==> config.mk <==
export PLATFORM = asap7
export DESIGN_NAME = pipeline_ctrl_flat
export DESIGN_NICKNAME = d
export VERILOG_FILES = /design/src/rtl/pipeline_ctrl_if.sv /design/src/rtl/pipeline_ctrl.sv /design/src/flat_wrapper.sv
export SDC_FILE = /design/constraint.sdc
export NUM_CORES = 1
export LEC_CHECK = 0
export BUFFER_PORTS_ARGS = -buffer_cell BUFx4_ASAP7_75t_R
export CAP_MARGIN = 20
export CORE_MARGIN = 1.5
export CORE_UTILIZATION = 47
export CORNER = WC
export CTS_BUF_LIST = BUFx8_ASAP7_75t_R BUFx16f_ASAP7_75t_R
export DETAILED_ROUTE_END_ITERATION = 10
export GPL_TIMING_DRIVEN = 0
export PLACE_DENSITY = 0.66
export SLEW_MARGIN = 20
export SYNTH_ARGS = -nofsm -noshare
export SYNTH_HDL_FRONTEND = slang
export SYNTH_SLANG_ARGS = --single-unit
==> constraint.sdc <==
# times in ps, capacitances in fF
create_clock -name clk -period 1210 [get_ports clk]
set_clock_uncertainty 5 [all_clocks]
set_input_delay 60.5 -clock clk [delete_from_list [all_inputs] [get_ports clk]]
set_output_delay 60.5 -clock clk [all_outputs]
set_load 2 [all_outputs]
==> src/rtl/pipeline_ctrl_if.sv <==
// Hazard/stall request inputs and per-stage register controls of the pipeline sequencer.
// The master side is the sequencer; the slave side is the pipeline datapath.
interface pipeline_ctrl_if;
    logic hazard_stall;
    logic branch_taken;
    logic mdu_start;
    logic dmem_req;
    logic dmem_ready;

    logic pc_en;
    logic ifid_en;
    logic ifid_flush;
    logic idex_en;
    logic idex_flush;
    logic exmem_en;
    logic exmem_flush;
    logic memwb_en;
    logic mdu_busy;
    logic mdu_done;
    logic mem_err;

    modport master (
        input  hazard_stall, branch_taken, mdu_start, dmem_req, dmem_ready,
        output pc_en, ifid_en, ifid_flush, idex_en, idex_flush,
        output exmem_en, exmem_flush, memwb_en, mdu_busy, mdu_done, mem_err
    );

    modport slave (
        output hazard_stall, branch_taken, mdu_start, dmem_req, dmem_ready,
        input  pc_en, ifid_en, ifid_flush, idex_en, idex_flush,
        input  exmem_en, exmem_flush, memwb_en, mdu_busy, mdu_done, mem_err
    );
endinterface

==> src/rtl/pipeline_ctrl.sv <==
// Stall/flush sequencer for the 5-stage pipeline: arbitrates memory wait, MDU occupancy,
// hazard bubbles and branch flushes, with a memory-timeout trap and a stall counter.
module pipeline_ctrl #(
    parameter int MDU_LATENCY = 4,
    parameter int MEM_TIMEOUT = 64,
    parameter int CNT_W       = 32
) (
    input  logic              clk,
    input  logic              rst_n,
    pipeline_ctrl_if.master   ctrl,
    input  logic              stall_count_clr,
    output logic [CNT_W-1:0]  stall_count
);

    typedef enum logic [1:0] {
        INIT     = 2'd0,
        RUN      = 2'd1,
        MDU_WAIT = 2'd2,
        ERROR    = 2'd3
    } ctrlState_e;

    localparam logic [7:0]  MDU_LOAD = 8'(MDU_LATENCY - 1);
    localparam logic [15:0] TO_LAST  = 16'(MEM_TIMEOUT - 1);

    ctrlState_e       state;
    ctrlState_e       nextState;
    logic [7:0]       mduCnt;
    logic [7:0]       mduCntNext;
    logic [15:0]      toCnt;
    logic [15:0]      toCntNext;
    logic [CNT_W-1:0] stallCountNext;
    logic             memFreeze;
    logic             active;

    assign memFreeze = ctrl.dmem_req & ~ctrl.dmem_ready;
    assign active    = (state == RUN) || (state == MDU_WAIT);

    // NOTE: sequential state uses non-blocking assignments so every register samples
    // the pre-edge value of its neighbours, independent of statement order.
    always_ff @(posedge clk or negedge rst_n) begin
        if (!rst_n) begin
            state       <= INIT;
            mduCnt      <= '0;
            toCnt       <= '0;
            stall_count <= '0;
        end else begin
            state       <= nextState;
            mduCnt      <= mduCntNext;
            toCnt       <= toCntNext;
            stall_count <= stallCountNext;
        end
    end

    // NOTE: every signal written here gets a default first, so no path leaves a
    // value unassigned and no latch is inferred.
    always_comb begin
        nextState        = state;
        mduCntNext       = mduCnt;
        toCntNext        = '0;
        ctrl.pc_en       = 1'b0;
        ctrl.ifid_en     = 1'b0;
        ctrl.ifid_flush  = 1'b0;
        ctrl.idex_en     = 1'b0;
        ctrl.idex_flush  = 1'b0;
        ctrl.exmem_en    = 1'b0;
        ctrl.exmem_flush = 1'b0;
        ctrl.memwb_en    = 1'b0;
        ctrl.mdu_busy    = (state == MDU_WAIT);
        ctrl.mdu_done    = 1'b0;
        ctrl.mem_err     = 1'b0;

        if (active && memFreeze) begin
            // Whole pipeline holds; the MDU countdown pauses with it.
            toCntNext = toCnt + 16'd1;
            if (toCnt == TO_LAST) begin
                nextState = ERROR;
            end
        end else begin
            case (state)
                INIT: begin
                    ctrl.ifid_flush  = 1'b1;
                    ctrl.idex_flush  = 1'b1;
                    ctrl.exmem_flush = 1'b1;
                    nextState        = RUN;
                end

                RUN: begin
                    if (ctrl.mdu_start) begin
                        ctrl.exmem_flush = 1'b1;
                        ctrl.exmem_en    = 1'b1;
                        ctrl.memwb_en    = 1'b1;
                        mduCntNext       = MDU_LOAD;
                        nextState        = MDU_WAIT;
                    end else if (ctrl.hazard_stall) begin
                        ctrl.idex_flush = 1'b1;
                        ctrl.idex_en    = 1'b1;
                        ctrl.exmem_en   = 1'b1;
                        ctrl.memwb_en   = 1'b1;
                    end else begin
                        ctrl.ifid_flush = ctrl.branch_taken;
                        ctrl.pc_en      = 1'b1;
                        ctrl.ifid_en    = 1'b1;
                        ctrl.idex_en    = 1'b1;
                        ctrl.exmem_en   = 1'b1;
                        ctrl.memwb_en   = 1'b1;
                    end
                end

                MDU_WAIT: begin
                    if (mduCnt != 8'd0) begin
                        ctrl.exmem_flush = 1'b1;
                        ctrl.exmem_en    = 1'b1;
                        ctrl.memwb_en    = 1'b1;
                        mduCntNext       = mduCnt - 8'd1;
                    end else begin
                        ctrl.pc_en    = 1'b1;
                        ctrl.ifid_en  = 1'b1;
                        ctrl.idex_en  = 1'b1;
                        ctrl.exmem_en = 1'b1;
                        ctrl.memwb_en = 1'b1;
                        ctrl.mdu_done = 1'b1;
                        nextState     = RUN;
                    end
                end

                ERROR: begin
                    ctrl.mem_err = 1'b1;
                end

                default: begin
                    nextState = INIT;
                end
            endcase
        end
    end

    // Clear wins over increment; the count only advances while the pipeline is live.
    always_comb begin
        stallCountNext = stall_count;
        if (stall_count_clr) begin
            stallCountNext = '0;
        end else if (active && !ctrl.pc_en && (stall_count != '1)) begin
            stallCountNext = stall_count + CNT_W'(1);
        end
    end

endmodule

==> src/flat_wrapper.sv <==
// flat-port wrapper written by rule: the top's interface ports become plain ports
module pipeline_ctrl_flat 
#(
    parameter int MDU_LATENCY = 4,
    parameter int MEM_TIMEOUT = 64,
    parameter int CNT_W       = 32
)
  (clk, rst_n, stall_count_clr, stall_count, ctrl_hazard_stall, ctrl_branch_taken, ctrl_mdu_start, ctrl_dmem_req, ctrl_dmem_ready, ctrl_pc_en, ctrl_ifid_en, ctrl_ifid_flush, ctrl_idex_en, ctrl_idex_flush, ctrl_exmem_en, ctrl_exmem_flush, ctrl_memwb_en, ctrl_mdu_busy, ctrl_mdu_done, ctrl_mem_err);
  pipeline_ctrl_if ctrl_i ();
  input  logic clk;
  input  logic rst_n;
  input  logic stall_count_clr;
  output logic [CNT_W-1:0] stall_count;
  input wire logic [$bits(ctrl_i.hazard_stall)-1:0] ctrl_hazard_stall;
  input wire logic [$bits(ctrl_i.branch_taken)-1:0] ctrl_branch_taken;
  input wire logic [$bits(ctrl_i.mdu_start)-1:0] ctrl_mdu_start;
  input wire logic [$bits(ctrl_i.dmem_req)-1:0] ctrl_dmem_req;
  input wire logic [$bits(ctrl_i.dmem_ready)-1:0] ctrl_dmem_ready;
  output wire logic [$bits(ctrl_i.pc_en)-1:0] ctrl_pc_en;
  output wire logic [$bits(ctrl_i.ifid_en)-1:0] ctrl_ifid_en;
  output wire logic [$bits(ctrl_i.ifid_flush)-1:0] ctrl_ifid_flush;
  output wire logic [$bits(ctrl_i.idex_en)-1:0] ctrl_idex_en;
  output wire logic [$bits(ctrl_i.idex_flush)-1:0] ctrl_idex_flush;
  output wire logic [$bits(ctrl_i.exmem_en)-1:0] ctrl_exmem_en;
  output wire logic [$bits(ctrl_i.exmem_flush)-1:0] ctrl_exmem_flush;
  output wire logic [$bits(ctrl_i.memwb_en)-1:0] ctrl_memwb_en;
  output wire logic [$bits(ctrl_i.mdu_busy)-1:0] ctrl_mdu_busy;
  output wire logic [$bits(ctrl_i.mdu_done)-1:0] ctrl_mdu_done;
  output wire logic [$bits(ctrl_i.mem_err)-1:0] ctrl_mem_err;
  assign ctrl_i.hazard_stall = ctrl_hazard_stall;
  assign ctrl_i.branch_taken = ctrl_branch_taken;
  assign ctrl_i.mdu_start = ctrl_mdu_start;
  assign ctrl_i.dmem_req = ctrl_dmem_req;
  assign ctrl_i.dmem_ready = ctrl_dmem_ready;
  assign ctrl_pc_en = ctrl_i.pc_en;
  assign ctrl_ifid_en = ctrl_i.ifid_en;
  assign ctrl_ifid_flush = ctrl_i.ifid_flush;
  assign ctrl_idex_en = ctrl_i.idex_en;
  assign ctrl_idex_flush = ctrl_i.idex_flush;
  assign ctrl_exmem_en = ctrl_i.exmem_en;
  assign ctrl_exmem_flush = ctrl_i.exmem_flush;
  assign ctrl_memwb_en = ctrl_i.memwb_en;
  assign ctrl_mdu_busy = ctrl_i.mdu_busy;
  assign ctrl_mdu_done = ctrl_i.mdu_done;
  assign ctrl_mem_err = ctrl_i.mem_err;
  pipeline_ctrl #(.MDU_LATENCY(MDU_LATENCY), .MEM_TIMEOUT(MEM_TIMEOUT), .CNT_W(CNT_W)) u_core (.clk(clk), .rst_n(rst_n), .ctrl(ctrl_i), .stall_count_clr(stall_count_clr), .stall_count(stall_count));
endmodule
==> flow_summary.json, run 1 <==
{
  "regArea_um2": 21.99,
  "dp_hpwl_um": 693.1,
  "switching_power_uw": 30.36,
  "syn_avg_cell_area_um2": 0.1388,
  "placed_cells": 530,
  "synth_cell_types": 27,
  "drtAntennaViolNets": 0,
  "multi_input_area_um2": 22.37,
  "worstPathRequired_ps": 1145,
  "synth-seq-area-share_pct": 45.27,
  "ys_seq_elements": 58,
  "setup_viol": 0,
  "place_congestion": 0.5330,
  "synth_top_area_share_pct": 45.27,
  "grt_pass1_wl_um": 1577,
  "clockBufferDepth": 2,
  "internal_power_uw": 61.55,
  "synth_area_leader_cell": "DFFASRHQNx1",
  "finalHoldViolCount": 0,
  "portBuffers": 49,
  "grt_start_max_net_pins": 59,
  "final_nets": 475,
  "switching_share_pct": 32.76,
  "cts_sinks": 58,
  "drt_iter0_markers": 143,
  "cts_root_buffer": "BUFx8",
  "start_util_pct": 47.89,
  "rsz0062_at_grt": "no",
  "worstMarginPinSlew_ps": 204.5,
  "path_max_fanout": 11,
  "die_area_um2": 173.3,
  "ir_drop_uv": 684.0,
  "via_count": 3581,
  "tns_ps": 0,
  "timing.slew.headroom_pct": 36.09,
  "die_y_um": 13.17,
  "drv_slew": 0,
  "hold_class": "in2reg",
  "path_clk_slew_ps": 20,
  "cts_tree": "built",
  "path_class": "reg2out",
  "route.detailed.wl_per_inst_um": 1.744,
  "rows": 37,
  "firstDrtPassIters": 3,
  "fp.dieW_um": 13.17,
  "cts-buffers-inserted": 9,
  "track_usage_pct": 6.760,
  "ios": 51,
  "holdBufCountCts": 0,
  "area_delta_synth_final_pct": 24.02,
  "utilization_pct": 59.39,
  "cts_setup_buffers": 0,
  "maxCapViolations": 0,
  "htreeDepth": 3,
  "ys.flop_type": "DFFASRHQNx1",
  "drive_gt1_share_pct": 29.21,
  "async_reset_ff_share_pct": 100.0,
  "p_per_area_nw_per_um2": 1539,
  "min_period_over_period_pct": 50.11,
  "cp-end-kind": "output pin",
  "arrival_ps": 541,
  "period_needed_ps": 606.4,
  "leakage_uw": 0.7704,
  "layoutNonFillerInstCount": 543,
  "clkLatencyLatePin_ps": 74,
  "synth_warnings": 1,
  "setup.worst_path.start_class": "register",
  "syn_inst": 350,
  "combPwrFrac_pct": 24.6,
  "status": "finished clean",
  "ys_top_cells_by_area": "DFFASRHQNx1, OAI21x1, AND3x1",
  "num_antenna_cells": 0,
  "fill_cells": 599,
  "fmax_ghz": 1.649,
  "grt_pass1_vias": 3331,
  "drcViolationCount": 0,
  "via_per_inst": 6.595,
  "clkPwrFrac_pct": 42.5,
  "grt-ovfl-total": 0,
  "routed_wl_um": 947,
  "coreArea_um2": 101.4,
  "seq_power_share_pct": 32.9,
  "cts_resized": 0,
  "synthesis.area_um2": 48.57
}
[layer usage]
layer	vias up	GRT usage [%]	share of wire, %	wire length [um]
M1	1374	-	-	-
M2	1976	14.84	39	367
M3	191	13.66	50	478
M4	40	2.634	8.2	78
M5	0	1.828	2.3	22
M6	0	0	0	0
M7	-	0	0	0
[layout make-up]
class                   instances  area share [%]
inverters                      49           3.558
clock buffers                  11           3.195
well taps                      74           3.583
flip-flops and latches         58           36.50
repair buffers                 49           8.303
plain buffers                  27           3.365
multi-input cells             215           37.13
tie cells                      58           4.212
clock inverters                 2          0.1452
[worst paths after layout]
path	from	to	slack, ps	cells past startpoint
min reg2reg	u_core.mduCnt[7]	u_core.mduCnt[7]	78	1
min in group asynchronous	rst_n	u_core.stall_count[8]	29	1
max in group asynchronous	rst_n	u_core.mduCnt[6]	1124	1
min	stall_count_clr	u_core.stall_count[24]	19	2
max	u_core.mduCnt[0]	ctrl_pc_en	604	7
max reg2reg	u_core.mduCnt[0]	u_core.stall_count[3]	607	9
[cells in the mapped netlist (2+ instances only)]
library cell   n
AND2x2        14
AO32x1         5
OA211x2        8
OR5x1         10
NOR2x1         7
XNOR2x2        7
INVx1         49
BUFx3          4
NOR3x1         2
OR3x1         24
AOI21x1       10
NAND2x1       13
OR2x2          9
AOI211x1       2
XOR2x2         4
AND4x1         6
OAI21x1       29
DFFASRHQNx1   58
OA21x2         8
BUFx2         23
OR4x1         17
AND3x1        27
AO21x1        10
[worst max-delay path: stages (launching register included)]
cell and delay [ps]:
DFFASRHQNx1 123, AND5x1 98, AND4x1 74, OAI21x1 26, INVx1 29, BUFx3 47, BUFx2 34, BUFx4 34
[metrics by stage]
step	cell area [um^2]	hold WS [ps]	total power, uW	worst slack (ps)
2_1_floorplan	51.06	27.25	47.68	636.6
3_3_place_gp	58.22	78.06	53.72	615.6
3_5_place_dp	58.22	76.74	53.88	615.3
4_1_cts	60.23	19.55	93.26	606.2
6_report	60.23	18.99	92.68	603.6
5_1_grt	60.23	19.46	96.23	583.6
[power by group through the flow]
stage	Sequential [uW]	Combinational [uW]	Clock [uW]
3_3_place_gp	31.0	22.7	0
5_1_grt	30.6	24.2	41.5
2_1_floorplan	30.7	17.0	0
4_1_cts	30.4	22.9	39.9
6_report	30.5	22.8	39.4
3_5_place_dp	30.9	23.0	0
[state kept, by name, summed over array words and instances (netlist names)]
| name | cells |
|---|---|
| u_core.mduCnt | 8 |
| u_core.stall_count | 32 |
| u_core.state | 2 |
| u_core.toCnt | 16 |
[kinds of logic (layout without fill, tap and decap cells)]
logic type	after synthesis	after routing	synth area share, %
xor gates and xnor gates	12	12	3.993
AOI/OAI and AO/OA	73	73	16.99
and+or+nand+nor	130	130	25.07
other	1	58	0.09006
DFF	58	58	45.27
buffers and inverters	76	138	8.586
[cells in the final DEF (no fill, tap or decap), drive strengths merged]
cell / count
AO21: 10
AOI211: 2
OR4: 17
OA211: 8
OR3: 24
OAI21: 29
NOR3: 2
OA21: 8
OR5: 10
AND3: 27
AO221: 1
AOI21: 10
TIEHI: 58
NAND2: 13
XNOR2: 8
NOR2: 7
AND4: 6
INV: 51
AND2: 14
DFFASRHQN: 58
BUF: 87
AO32: 5
OR2: 9
AND5: 1
XOR2: 4
Power figures use the tool's default switching activity.
==> inputs of run 2 (changes only) <==
PLACE_DENSITY = 0.68   (was 0.66)
clock period = 501 ps   (was 1210 ps; I/O delays follow)
==> run 2 against run 1 <==
The flow now finishes with violations (negative setup slack). Clock-buffer cell count up 3. Design area is 11% higher. Global-route usage rose by 0.55 points. First-iteration DRC count is 14% higher. Non-clock buffer count is 62 higher. Routed wire length rose by 9.7%. Hold slack worse by 13 ps. Flip-flop and latch count stayed put. Core utilization is 6.4 points higher. Setup slack got worse by 620 ps. Sequential share of layout area decreased by 3.6 points. Final cell count rose by 12%. Critical endpoint is now u_core.stall_count[30]. Largest power group unchanged.
==> flow_summary.json, run 2 (synthesis gave the netlist of run 1 again) <==
{
  "largest_register_ffs": 32,
  "grt_pass1_wl_um": 1702,
  "period_needed_ps": 515.4,
  "p_per_area_nw_per_um2": 3850,
  "num_antenna_cells": 0,
  "grt_pass1_vias": 3633,
  "timing.slew.headroom_pct": 27.37,
  "drcViolationCount": 0,
  "rsz0062_at_grt": "yes",
  "violations": "negative setup slack",
  "cts_root_buffer": "BUFx8",
  "min_period_over_period_pct": 102.9,
  "cts_tree": "built",
  "fp.dieW_um": 13.17,
  "rrSetupSlack_ps": -14,
  "coreArea_um2": 101.4,
  "via_count": 3882,
  "drt_iter0_markers": 163,
  "grt_start_max_net_pins": 59,
  "cts_sinks": 58,
  "path_max_fanout": 6,
  "top_regs": "u_core.stall_count x32, u_core.toCnt x16, u_core.mduCnt x8",
  "start_util_pct": 47.89,
  "switching_share_pct": 31.41,
  "finalHoldViolCount": 0,
  "ios": 51,
  "via_per_inst": 6.385,
  "dp_hpwl_um": 694.7,
  "track_usage_pct": 7.312,
  "cp-end-kind": "register",
  "hold_class": "in2async",
  "largest_register": "u_core.stall_count",
  "area_delta_synth_final_pct": 37.41,
  "routed_wl_um": 1039,
  "placed_cells": 530,
  "leakage_uw": 0.9322,
  "setup.worst_path.start_class": "register",
  "worstMarginPinSlew_ps": 232.4,
  "clkLatencyLatePin_ps": 73,
  "seq_power_share_pct": 27.8,
  "maxCapViolations": 0,
  "clkPwrFrac_pct": 44.4,
  "combPwrFrac_pct": 27.9,
  "route.detailed.wl_per_inst_um": 1.709,
  "final_nets": 537,
  "drtAntennaViolNets": 0,
  "place_ws_ps": -66.83,
  "cts-buffers-inserted": 9,
  "ir_drop_uv": 2223,
  "htreeDepth": 3,
  "grt-ovfl-total": 0,
  "final_common_cell": "BUFx2",
  "portBuffers": 49,
  "arrival_ps": 554,
  "worst_slack_ps": -14.37,
  "layout_common_cells": "BUFx2, DFFASRHQNx1, TIEHIx1",
  "drv_slew": 0,
  "worstPathRequired_ps": 540,
  "rows": 37,
  "firstDrtPassIters": 3,
  "drive_gt1_share_pct": 39.89,
  "clockBufferDepth": 2,
  "internal_power_uw": 175.3,
  "fmax_ghz": 1.940,
  "path_clk_slew_ps": 20,
  "die_y_um": 13.17,
  "layoutNonFillerInstCount": 608,
  "status": "finished with violations",
  "tns_ps": -43.36,
  "die_area_um2": 173.3,
  "path_class": "reg2reg",
  "place_congestion": 0.5209,
  "switching_power_uw": 80.71,
  "setup_viol": 5
}
==> run 2: timing repair <==
item                                   CTS  global route
gates resized for setup                 10            15
setup buffers                           45            17
hold buffers                             2             0
pin swaps                               23            16
setup endpoints to repair               42            24
endpoints found under the hold margin   30             0
cloned                                   1             1
==> run 2: worst paths after layout <==
check	end	from	cells past startpoint
worst max register to register	u_core.stall_count[30]	u_core.state[1]	10
min in group clk	u_core.stall_count[21]	stall_count_clr	3
max in group asynchronous	u_core.mduCnt[5]	rst_n	2
worst min register to register	u_core.mduCnt[7]	u_core.mduCnt[7]	1
worst min-delay path	u_core.stall_count[5]	rst_n	2
worst max-delay path	u_core.stall_count[30]	u_core.state[1]	10
==> run 2: worst max-delay path, stage by stage (launching register included) <==
cell and delay (ps):
DFFASRHQNx1 91, BUFx6f 36, XNOR2x1 33, OR3x2 59
OAI21x1 21, INVx2 26, BUFx6f 33, OR4x1 83
BUFx3 42, OAI21x1 17, AND3x1 38
==> run 2: power groups by stage <==
stage	sequential, uW	clock, uW	combinational [uW]
detailed placement	74.8	0	57.7
CTS	71.2	115	67.0
global placement	74.8	0	57.3
floorplan	74.2	0	43.8
finish	71.3	114	71.6
global route	71.5	120	74.8
==> run 2: stage by stage <==
stage	utilization [%]	power [uW]	hold slack, ps	area (um^2)
global route	65.80	265.8	8.360	66.73
CTS	64.02	253.5	4.826	64.92
finish	65.80	256.9	6.253	66.73
detailed placement	58.09	132.5	63.61	58.92
global placement	58.09	132.1	63.42	58.92
floorplan	-	118.0	-8.198	51.76
==> run 2: area by class of cell <==
type / count / area [um^2]
plain buffers: 23 / 2.274
clock buffers: 14 / 2.449
clock inverters: 2 / 0.1021
fillers: 565 / 34.69
inverters: 49 / 2.202
multi-input cells: 215 / 22.89
flip-flops and latches: 58 / 21.99
well taps: 74 / 2.158
tie cells: 58 / 2.537
repair buffers: 115 / 10.13
==> run 2: metal layers <==
layer	vias up	wire, um	global-route usage, %	share of wire (%)
M7	-	0	0	0
M6	0	0	0	0
M5	0	20	2.013	1.9
M4	33	89	2.792	8.6
M3	192	535	14.81	51
M2	2155	393	16.03	38
M1	1502	-	-	-
